<file path="src/rtl/ksa_shuffle_param.sv">
// ksa_shuffle_param: RC4 key-scheduling swap loop over a 2^ADDR_WIDTH single-port S RAM.
// Define KSA_INIT_PHASE_EN to write S[n]=n before the shuffle starts.
module ksa_shuffle_param #(
    parameter int ADDR_WIDTH = 8,
    parameter int KEY_BYTES  = 3,
    parameter int RD_LATENCY = 1
) (
    input  logic                   clk,
    input  logic                   rst,
    input  logic                   start,
    input  logic [KEY_BYTES*8-1:0] secret,
    input  logic [4:0]             key_len,
    output logic [ADDR_WIDTH-1:0]  address,
    output logic [ADDR_WIDTH-1:0]  data,
    output logic                   wren,
    input  logic [ADDR_WIDTH-1:0]  q,
    output logic                   busy,
    output logic                   finish
);
    localparam int KW = KEY_BYTES > 1 ? $clog2(KEY_BYTES) : 1;
    localparam logic [ADDR_WIDTH-1:0] LAST = '1;
    localparam logic [1:0] WMAX = 2'(RD_LATENCY - 1);

    typedef enum logic [2:0] {IDLE, INIT, RD_I, CALC_J, RD_J, WR_J, WR_I, DONE} state_t;

    state_t state, state_n;
    logic [ADDR_WIDTH-1:0] i, i_n, j, j_n, si, si_n, address_n, data_n;
    logic [ADDR_WIDTH-1:0] kb [KEY_BYTES];
    logic [ADDR_WIDTH-1:0] kb_n [KEY_BYTES];
    logic [KW-1:0] kidx, kidx_n, len_m1, len_m1_n;
    logic [1:0] wcnt, wcnt_n;
    logic wren_n, busy_n, finish_n;

    // Every output is computed one cycle ahead and registered; q is consumed on the exit edge of CALC_J / WR_J.
    always_comb begin
        state_n = state;
        i_n = i;
        j_n = j;
        kidx_n = kidx;
        len_m1_n = len_m1;
        si_n = si;
        wcnt_n = wcnt;
        address_n = address;
        data_n = data;
        wren_n = 1'b0;
        busy_n = busy;
        finish_n = finish;
        for (int k = 0; k < KEY_BYTES; k++) kb_n[k] = kb[k];
        case (state)
            IDLE, DONE: begin
                if (start) begin
                    for (int k = 0; k < KEY_BYTES; k++) kb_n[k] = secret[(KEY_BYTES-1-k)*8 +: ADDR_WIDTH];
                    len_m1_n = (key_len == 5'd0 || key_len > 5'(KEY_BYTES)) ? KW'(KEY_BYTES - 1) : KW'(key_len - 5'd1);
                    i_n = '0;
                    j_n = '0;
                    kidx_n = '0;
                    wcnt_n = '0;
                    address_n = '0;
                    busy_n = 1'b1;
                    finish_n = 1'b0;
`ifdef KSA_INIT_PHASE_EN
                    data_n = '0;
                    wren_n = 1'b1;
                    state_n = INIT;
`else
                    state_n = RD_I;
`endif
                end
            end
`ifdef KSA_INIT_PHASE_EN
            INIT: begin
                i_n = (i == LAST) ? '0 : i + 1'b1;
                address_n = (i == LAST) ? '0 : i + 1'b1;
                data_n = i + 1'b1;
                wren_n = (i != LAST);
                state_n = (i == LAST) ? RD_I : INIT;
            end
`endif
            RD_I: begin
                wcnt_n = (wcnt == WMAX) ? '0 : wcnt + 1'b1;
                state_n = (wcnt == WMAX) ? CALC_J : RD_I;
            end
            CALC_J: begin
                si_n = q;
                j_n = j + q + kb[kidx];
                address_n = j + q + kb[kidx];
                state_n = RD_J;
            end
            RD_J: begin
                wcnt_n = (wcnt == WMAX) ? '0 : wcnt + 1'b1;
                state_n = (wcnt == WMAX) ? WR_J : RD_J;
                data_n = (wcnt == WMAX) ? si : data;
                wren_n = (wcnt == WMAX);
            end
            WR_J: begin
                address_n = i;
                data_n = q;
                wren_n = 1'b1;
                state_n = WR_I;
            end
            WR_I: begin
                if (i == LAST) begin
                    busy_n = 1'b0;
                    finish_n = 1'b1;
                    state_n = DONE;
                end else begin
                    i_n = i + 1'b1;
                    address_n = i + 1'b1;
                    kidx_n = (kidx == len_m1) ? '0 : kidx + 1'b1;
                    state_n = RD_I;
                end
            end
            default: state_n = IDLE;
        endcase
    end

    always_ff @(posedge clk) begin
        if (rst) begin
            state <= IDLE;
            i <= '0;
            j <= '0;
            kidx <= '0;
            len_m1 <= '0;
            si <= '0;
            wcnt <= '0;
            address <= '0;
            data <= '0;
            wren <= 1'b0;
            busy <= 1'b0;
            finish <= 1'b0;
        end else begin
            state <= state_n;
            i <= i_n;
            j <= j_n;
            kidx <= kidx_n;
            len_m1 <= len_m1_n;
            si <= si_n;
            wcnt <= wcnt_n;
            address <= address_n;
            data <= data_n;
            wren <= wren_n;
            busy <= busy_n;
            finish <= finish_n;
        end
    end

    always_ff @(posedge clk) begin
        kb <= kb_n;
    end
endmodule
</file>
<file path="config.mk">
export PLATFORM = asap7
export DESIGN_NAME = ksa_shuffle_param
export DESIGN_NICKNAME = d
export VERILOG_FILES = /design/src/rtl/ksa_shuffle_param.sv
export SDC_FILE = /design/constraint.sdc
export NUM_CORES = 1
export LEC_CHECK = 0
export BUFFER_PORTS_ARGS = -buffer_cell BUFx2_ASAP7_75t_R
export CAP_MARGIN = 20
export CORE_ASPECT_RATIO = 0.7
export CORE_UTILIZATION = 35
export CORNER = TC
export DETAILED_ROUTE_END_ITERATION = 6
export PLACE_DENSITY_LB_ADDON = 0.15
export REMOVE_ABC_BUFFERS = 1
export SLEW_MARGIN = 20
export SYNTH_ARGS = -nofsm -noshare
export SYNTH_HDL_FRONTEND = slang
export SYNTH_SLANG_ARGS = --single-unit
</file>
<file path="constraint.sdc">
# times in ps, capacitances in fF
create_clock -name clk -period 1120 [get_ports clk]
set_clock_uncertainty 10 [all_clocks]
set_input_delay 224 -clock clk [delete_from_list [all_inputs] [get_ports clk]]
set_output_delay 224 -clock clk [all_outputs]
set_load 2 [all_outputs]
</file>
==> qor.csv, run 1 <==
metric;value;unit
largest area contributor in the netlist;DFFHQNx1;
hold buffers post-CTS;0;
total power draw;231;uW
layout net count;563;
post-DP HPWL;885;microns
drt wl/cell;2.03;microns
Port Buffer Count;58;
WS Path Type;reg2reg;
top cells by area, synth;DFFHQNx1 37%, AO21x1 6.9%, OA211x2 6.3%, NAND2x1 6.2%, INVx1 4.6%;
post-place setup slack;519;ps
Final Setup Violations;0;
DIE AREA;227;sq um
fin util;39.7;%
1st-iter DRT viols;60;
htree depth;3;
P_leak;56.0;nW
First-pass DRT Iterations;3;
vias;4202;
ys async rst share;0;%
fmax;1.76;GHz
number of global-route vias before repair;3824;
uppermost layer routed;M5;
IO Count;59;
worst r2r src;kidx[0];
Worst EP arrival;608;ps
first-pass GRT wire length;1880;microns
latest clock arrival within the worst-skew pair;65;ps
Max VDD drop;1.08;mV
WHS;47.8;ps
Clock transition at path regs;25;ps
Worst Path Required;1159;ps
CTS tree;built;
setup TNS;0;ps
n_diodes;0;
Die W;17.6;microns
Die Span Y;12.9;microns
max-cap violations;0;
M4 WL;111;microns
GRT Resource Usage Total;6.68;%
Least-Margin Pin Slew;191;ps
synthesized instance count;467;
# resized after CTS;0;
fin crit period;569;ps
post-route clock period utilization;50.8;%
synthesized area per cell;0.127;sq um
Hold Path Stages;1;
register area share after synthesis;37.2;%
area of the multi-input gates;32.9;sq um
Routed WL;1220;microns
cts bufs inserted;9;
global route overflow;0;
share of cells above drive strength 1;33.7;%
min-delay src;data[3];
Rows;40;
PnR worst setup slack;551;ps
status;complete, no violations;
core area;168;sq um
CP startpoint kind;flip-flop;
Worst Reg-to-Reg Cells;11;
filler instances;840;
Final Wtd Congestion;0.531;
worst r2r dst;address[7];
DRC;0;
Final ANT Viol Nets;0;
Ys Warns;1;
synthesized flop and latch total;76;
Cell variety after synth;35;
Initial Util;35.4;%
WL M3;503;microns
r2r setup slk;551;ps
final hold violations;0;
Post-CTS Setup Repair Bufs;0;
CP Capture Type;flip-flop;
Worst Hold Class;reg2reg;
Syn-to-layout area delta;11.9;%
vias per inst;7.00;
top-count cell post-synth;DFFHQNx1;
Hold Path Sink;data[3];
largest net degree at the start of global routing;42;
Routed M2 length;573;microns
clk sinks;76;
synthesized cell area;59.5;sq um
Post-synth top cells;76 x DFFHQNx1, 63 x INVx1, 47 x AO21x1;
Max FO, Critical Path;22;
Top FF cell, synth;DFFHQNx1;
Critical Path Start;kidx[0];
clock tree buffer depth;2;
Slew Limit Fails;0;
storage element area;22.2;sq um
RSZ-0062 raised after global routing;false;
Root Buffer;BUFx4;
Synth top area share;37.2;%
Slew HR;40.3;%
power density over cell area;3480;nW/um^2
routing by layer:
layer	global-route usage, %	vias up
M7	0	-
M6	0	0
M5	1.80	0
M4	2.65	41
M3	11.0	221
M2	17.6	2275
M1	-	1665
power by group:
| group | total [mW] | internal (mW) | switching, mW |
|---|---|---|---|
| clock | 0.0627 | 0.0338 | 0.0289 |
| combinational | 0.0689 | 0.0343 | 0.0346 |
| sequential | 0.0998 | 0.0942 | 0.00555 |
| total | 0.231 | 0.162 | 0.0690 |
final cells by class:
type | count | area share (%)
flip-flops and latches | 76 | 33.3
repair buffers | 59 | 6.48
clock inverters | 1 | 0.109
inverters | 63 | 4.14
clock buffers | 15 | 3.04
well taps | 80 | 3.50
multi-input cells | 306 | 49.5
stage by stage:
| stage | area, sq um | instances |
|---|---|---|
| after floorplan | 57.9 | 445 |
| after global placement | 64.5 | 584 |
| after detailed placement | 64.5 | 584 |
| after CTS | 66.6 | 600 |
| after global routing | 66.6 | 600 |
| final | 66.6 | 600 |
how the worst max path moves through the flow:
stage / endpoint / slack, ps
after global routing: address[7] / 526
after global placement: address[7] / 530
after CTS: address[7] / 546
after floorplan: address[7] / 568
final: address[7] / 551
after detailed placement: address[7] / 519
sequential cells by signal, indices dropped and copies added (netlist names), 3 cells and up:
signal,count
address,8
data,8
i,8
j,8
kb,24
si,8
state,3
critical path, cell delays in order (launching register included):
cell,delay (ps)
DFFHQNx1,127
AND2x2,55
AO21x1,31
FAx1,89
OR2x2,41
FAx1,29
INVx1,19
MAJx2,32
OA21x2,28
OA211x2,32
OR3x1,36
AOI221x1,19
cell usage in the layout, fill, tap and decap left out, types with 3 or more instances in the layout:
| cell type | netlist | final |
|---|---|---|
| DFFHQNx1 | 76 | 76 |
| INVx1 | 63 | 63 |
| BUFx2 | 21 | 58 |
| AO21x1 | 47 | 47 |
| NAND2x1 | 42 | 42 |
| OA211x2 | 32 | 32 |
| AND2x2 | 29 | 29 |
| NOR2x1 | 21 | 21 |
| OR3x1 | 20 | 20 |
| AOI21x1 | 15 | 15 |
| OA21x2 | 14 | 14 |
| AOI211x1 | 12 | 12 |
| AND3x1 | 11 | 11 |
| BUFx4 | 0 | 9 |
| OR2x2 | 8 | 8 |
| FAx1 | 8 | 8 |
| OAI21x1 | 7 | 7 |
| XNOR2x2 | 7 | 7 |
| AOI221x1 | 5 | 5 |
| AND4x1 | 4 | 4 |
| OR4x1 | 4 | 4 |
| BUFx4f | 0 | 4 |
| XOR2x2 | 3 | 3 |
logic make-up (layout without fill, tap and decap cells):
| family | after synthesis | in the layout | share of synthesized area, % |
|---|---|---|---|
| simple gates | 144 | 144 | 21.8 |
| compound gates | 142 | 142 | 27.7 |
| buf+inv | 85 | 138 | 7.45 |
| flops | 76 | 76 | 37.2 |
| fa+ha+maj | 10 | 10 | 3.18 |
| xor+xnor | 10 | 10 | 2.69 |
Power figures use the tool's default switching activity.
==> run 2: changes to the inputs <==
==> constraint.sdc (replaced) <==
# times in ps, capacitances in fF
create_clock -name clk -period 480 [get_ports clk]
set_clock_uncertainty 10 [all_clocks]
set_input_delay 96 -clock clk [delete_from_list [all_inputs] [get_ports clk]]
set_output_delay 96 -clock clk [all_outputs]
set_load 2 [all_outputs]
==> qor.csv, run 2 (synthesis gave the netlist of run 1 again) <==
metric;value;unit
status;complete, no violations;
GRT Resource Usage Total;6.83;%
r2r setup slk;15;ps
power density over cell area;7890;nW/um^2
worst r2r src;kidx[0];
share of cells above drive strength 1;35.9;%
Worst EP arrival;504;ps
Die W;17.6;microns
Final ANT Viol Nets;0;
Crit-path slowest cell;FAx1;
first-pass GRT wire length;1970;microns
final hold violations;0;
Clock transition at path regs;24;ps
cts bufs inserted;9;
Critical Path Start;kidx[0];
fin crit period;465;ps
number of global-route vias before repair;4007;
Port Buffer Count;58;
layout net count;581;
Slew HR;40.2;%
Final Setup Violations;0;
worst r2r dst;address[7];
hold buffers post-CTS;0;
htree depth;3;
core area;168;sq um
Critical Path, Cell by Cell;BUFx6f > NAND2x1 > OA211x2 > AO21x1 > FAx1 > OR2x2 > FAx1 > INVx1 > MAJx2 > OA21x2 > OA211x2 > OR3x1 > AOI221x1;
fin util;40.6;%
Final Wtd Congestion;0.558;
Setup crit end;address[7];
post-DP HPWL;929;microns
1st-iter DRT viols;70;
max-cap violations;0;
Largest Register;kb;
WS Path Type;reg2reg;
Max VDD drop;2.36;mV
vias per inst;6.93;
Worst Path Required;519;ps
First-pass DRT Iterations;3;
Worst Hold Class;in2reg;
RSZ-0062 raised after global routing;true;
Max FO, Critical Path;5;
Initial Util;35.4;%
latest clock arrival within the worst-skew pair;64;ps
filler instances;870;
n_diodes;0;
Slew Limit Fails;0;
most common cell after layout, fill and taps aside;DFFHQNx1;
fmax;2.15;GHz
CTS tree;built;
Non-Filler Instances;618;
clock tree buffer depth;2;
Routed WL;1230;microns
P_leak;58.8;nW
Least-Margin Pin Slew;191;ps
Worst Reg-to-Reg Cells;13;
DIE AREA;227;sq um
Syn-to-layout area delta;14.4;%
CP Capture Type;flip-flop;
max reg flops;24;
commonest cells after routing, fill and taps aside;76 x DFFHQNx1, 63 x INVx1, 59 x BUFx2, 47 x AO21x1, 42 x NAND2x1;
max incr delay on CP;65;ps
dpl cells;592;
Root Buffer;BUFx4;
CP startpoint kind;flip-flop;
largest net degree at the start of global routing;42;
post-route clock period utilization;96.8;%
Rows;40;
IO Count;59;
clk sinks;76;
Die Span Y;12.9;microns
drt wl/cell;2.00;microns
vias;4285;
DRC;0;
global route overflow;0;
## run 2: cell types whose count changed in the layout (fill, tap and decap cells not counted), sizes merged
cell | previous run | this run
INV | 64 | 65
BUF | 74 | 91
## run 2: how the worst min path moves through the flow
stage          cells after the start       start    endpoint  slack, ps
2_1_floorplan                      1  address[7]  address[7]         45
3_3_place_gp                       1     data[2]     data[2]         48
3_5_place_dp                       1  address[0]  address[0]         48
4_1_cts                            2  secret[23]      kb[23]         38
5_1_grt                            2  secret[19]      kb[19]         36
6_report                           2  secret[19]      kb[19]         41
## run 2: where the power goes
group	internal, mW	leakage [nW]	switching, mW	total [mW]
clock network	0.0672	2.35	0.0652	0.132
registers	0.220	17.0	0.0127	0.233
logic	0.0887	39.5	0.0839	0.173
## run 2: layer usage
layer  up-vias  GRT usage [%]  routed length [microns]
M4          39           2.58                       94
M5           0           1.37                       29
M7           -              0                        0
M1        1701              -                        -
M6           0              0                        0
M3         188           11.5                      511
M2        2357           18.2                      600
## run 2: cell type report
class	instances	area, sq um	share of cell area (%)
well taps	80	2.33	3.42
clock inverters	2	0.146	0.214
multi-input cells	306	32.9	48.4
clock buffers	14	1.72	2.53
repair buffers	77	6.07	8.90
inverters	63	2.76	4.05
flip-flops and latches	76	22.2	32.5
## run 2: metrics by stage
stage               power [mW]  setup TNS (ps)  hold slack, ps  worst slack, ps  instance area (sq um)
CTS                      0.539               0            38.2             2.04                   67.6
finish                   0.538               0            40.7             15.3                   68.1
floorplan                0.373            -104            44.7            -44.6                   57.9
global placement         0.407           -18.6            48.1            -10.7                   65.3
detailed placement       0.407           -31.2            48.2            -17.0                   65.3
global route             0.558           -2.50            36.3            -2.50                   68.1
## run 2: worst max-delay path: cells and delay by family, from the launching register on
family	cells	cell delay [ps]
AOI/OAI and AO/OA	5	139
adders and majority gates	3	123
buffers and inverters	2	40
DFF	1	61
and+or+nand+nor	3	77
## run 2: what timing repair did
| action | CTS | global route |
|---|---|---|
| resized for setup | 0 | 0 |
| endpoints found under the setup margin | 3 | 3 |
| pin swaps | 1 | 3 |
| setup buffers | 4 | 6 |
==> run 3: changes to the inputs <==
==> constraint.sdc (replaced) <==
# times in ps, capacitances in fF
create_clock -name clk -period 390 [get_ports clk]
set_clock_uncertainty 10 [all_clocks]
set_input_delay 78 -clock clk [delete_from_list [all_inputs] [get_ports clk]]
set_output_delay 78 -clock clk [all_outputs]
set_load 2 [all_outputs]
==> qor.csv, run 3 (synthesis gave the netlist of run 1 again) <==
metric;value;unit
Die Span Y;12.9;microns
WS Path Type;reg2reg;
fin crit period;451;ps
most common cell after layout, fill and taps aside;DFFHQNx1;
post-DP HPWL;980;microns
status;finished, violations left;
core area;168;sq um
Sw Share;29.5;%
WL M3;521;microns
DIE AREA;227;sq um
P_sw;201;uW
max incr delay on CP;73;ps
First-pass DRT Iterations;4;
Root Buffer;BUFx4;
Routed M2 length;622;microns
share of cells above drive strength 1;40.2;%
Pint;481;uW
clk sinks;76;
Slew Limit Fails;0;
P_leak;65.4;nW
first-pass GRT wire length;2040;microns
drt wl/cell;1.95;microns
max-cap violations;0;
1st-iter DRT viols;85;
layout net count;619;
clock tree buffer depth;2;
Largest Register;kb;
Crit path top cell by count;FAx1;
cts bufs inserted;9;
DRC;0;
post-route clock period utilization;116;%
Final Wtd Congestion;0.568;
Worst Hold Class;in2reg;
Max FO, Critical Path;5;
Final Instance Area;71.8;sq um
Final Setup Violations;10;
Initial Util;35.4;%
PnR worst setup slack;-61.4;ps
Clock transition at path regs;22;ps
vias;4374;
Routed WL;1280;microns
post-place setup slack;-79.4;ps
part of the power in the clock network;22.5;%
Slew HR;63.4;%
Worst EP arrival;492;ps
latest clock arrival within the worst-skew pair;65;ps
Final ANT Viol Nets;0;
Rows;40;
GRT Resource Usage Total;7.13;%
failing checks;negative setup slack;
Port Buffer Count;58;
sequential cell fraction of total power;41.7;%
Die W;17.6;microns
n_diodes;0;
CP startpoint kind;flip-flop;
htree depth;3;
global route overflow;0;
final hold violations;0;
Critical Path, Cell by Cell;BUFx3 > AND2x4 > AO21x1 > FAx1 > OR2x2 > FAx1 > INVx1 > MAJx2 > OA21x2 > OA211x2 > OR3x1 > AOI221x1;
largest net degree at the start of global routing;23;
Max VDD drop;3.31;mV
commonest cells after routing, fill and taps aside;75 x DFFHQNx1, 63 x INVx1, 60 x BUFx2, 51 x BUFx3, 47 x AO21x1;
IO Count;59;
CTS tree;built;
Syn-to-layout area delta;20.5;%
combinational fraction of design power;35.8;%
vias per inst;6.68;
CP Capture Type;flip-flop;
fmax;2.22;GHz
Least-Margin Pin Slew;117;ps
Worst Path Required;430;ps
max reg flops;24;
M4 WL;102;microns
RSZ-0062 raised after global routing;true;
Crit-path slowest cell;DFFHQNx2;
Placement Cell Area;68.6;sq um
power density over cell area;9500;nW/um^2
number of global-route vias before repair;4016;
==> run 3: layer usage <==
layer	up-vias	GRT usage, %	part of all wire (%)
M7	-	0	0
M6	0	0	0
M5	0	1.91	2.3
M4	46	3.05	8.0
M3	193	11.4	41
M2	2359	18.9	49
M1	1776	-	-
==> run 3: metrics by stage <==
stage	power (mW)	hold WS (ps)	TNS (ps)	util, %	instances
after global routing	0.706	16.3	-483	42.7	655
after CTS	0.686	20.0	-357	42.7	654
final	0.682	22.5	-349	42.7	655
after global placement	0.529	48.0	-440	40.9	630
after detailed placement	0.529	48.2	-505	40.9	630
after floorplan	0.459	44.7	-935	-	445
==> run 3: layout make-up <==
type	count	area [sq um]
sequential	76	22.2
timing repair buffer	115	9.80
inverter	63	2.76
fill	866	96.2
clock buffer	15	1.71
tap	80	2.33
multi-input combinational	306	33.0
==> run 3: worst paths after layout <==
kind | start | end | slack (ps) | depth (start not counted)
max | kidx[0] | address[7] | -61 | 12
min | secret[21] | kb[21] | 23 | 2
max reg2reg | kidx[0] | address[7] | -61 | 12
min reg2reg | data[2] | data[2] | 48 | 1
==> run 3: what timing repair did <==
action	in CTS	in global routing
cloned	0	0
pin swaps	16	18
setup buffers	9	3
gates resized for setup	9	0
hold buffers	0	0
endpoints found under the setup margin	11	10
==> run 3: worst max-delay path: cells and delay by family, from the launching register on <==
| kind | cells | cell delay [ps] |
|---|---|---|
| adders and majority gates | 3 | 121 |
| AOI/OAI and AO/OA | 4 | 100 |
| and+or+nand+nor | 3 | 88 |
| DFF | 1 | 73 |
| buffers and inverters | 2 | 44 |
==> run 3: power by group through the flow <==
stage / Combinational [mW] / Sequential (mW) / Clock [mW]
2_1_floorplan: 0.165 / 0.294 / 0
3_3_place_gp: 0.235 / 0.295 / 0
3_5_place_dp: 0.235 / 0.294 / 0
4_1_cts: 0.245 / 0.285 / 0.157
5_1_grt: 0.257 / 0.286 / 0.164
6_report: 0.244 / 0.284 / 0.153
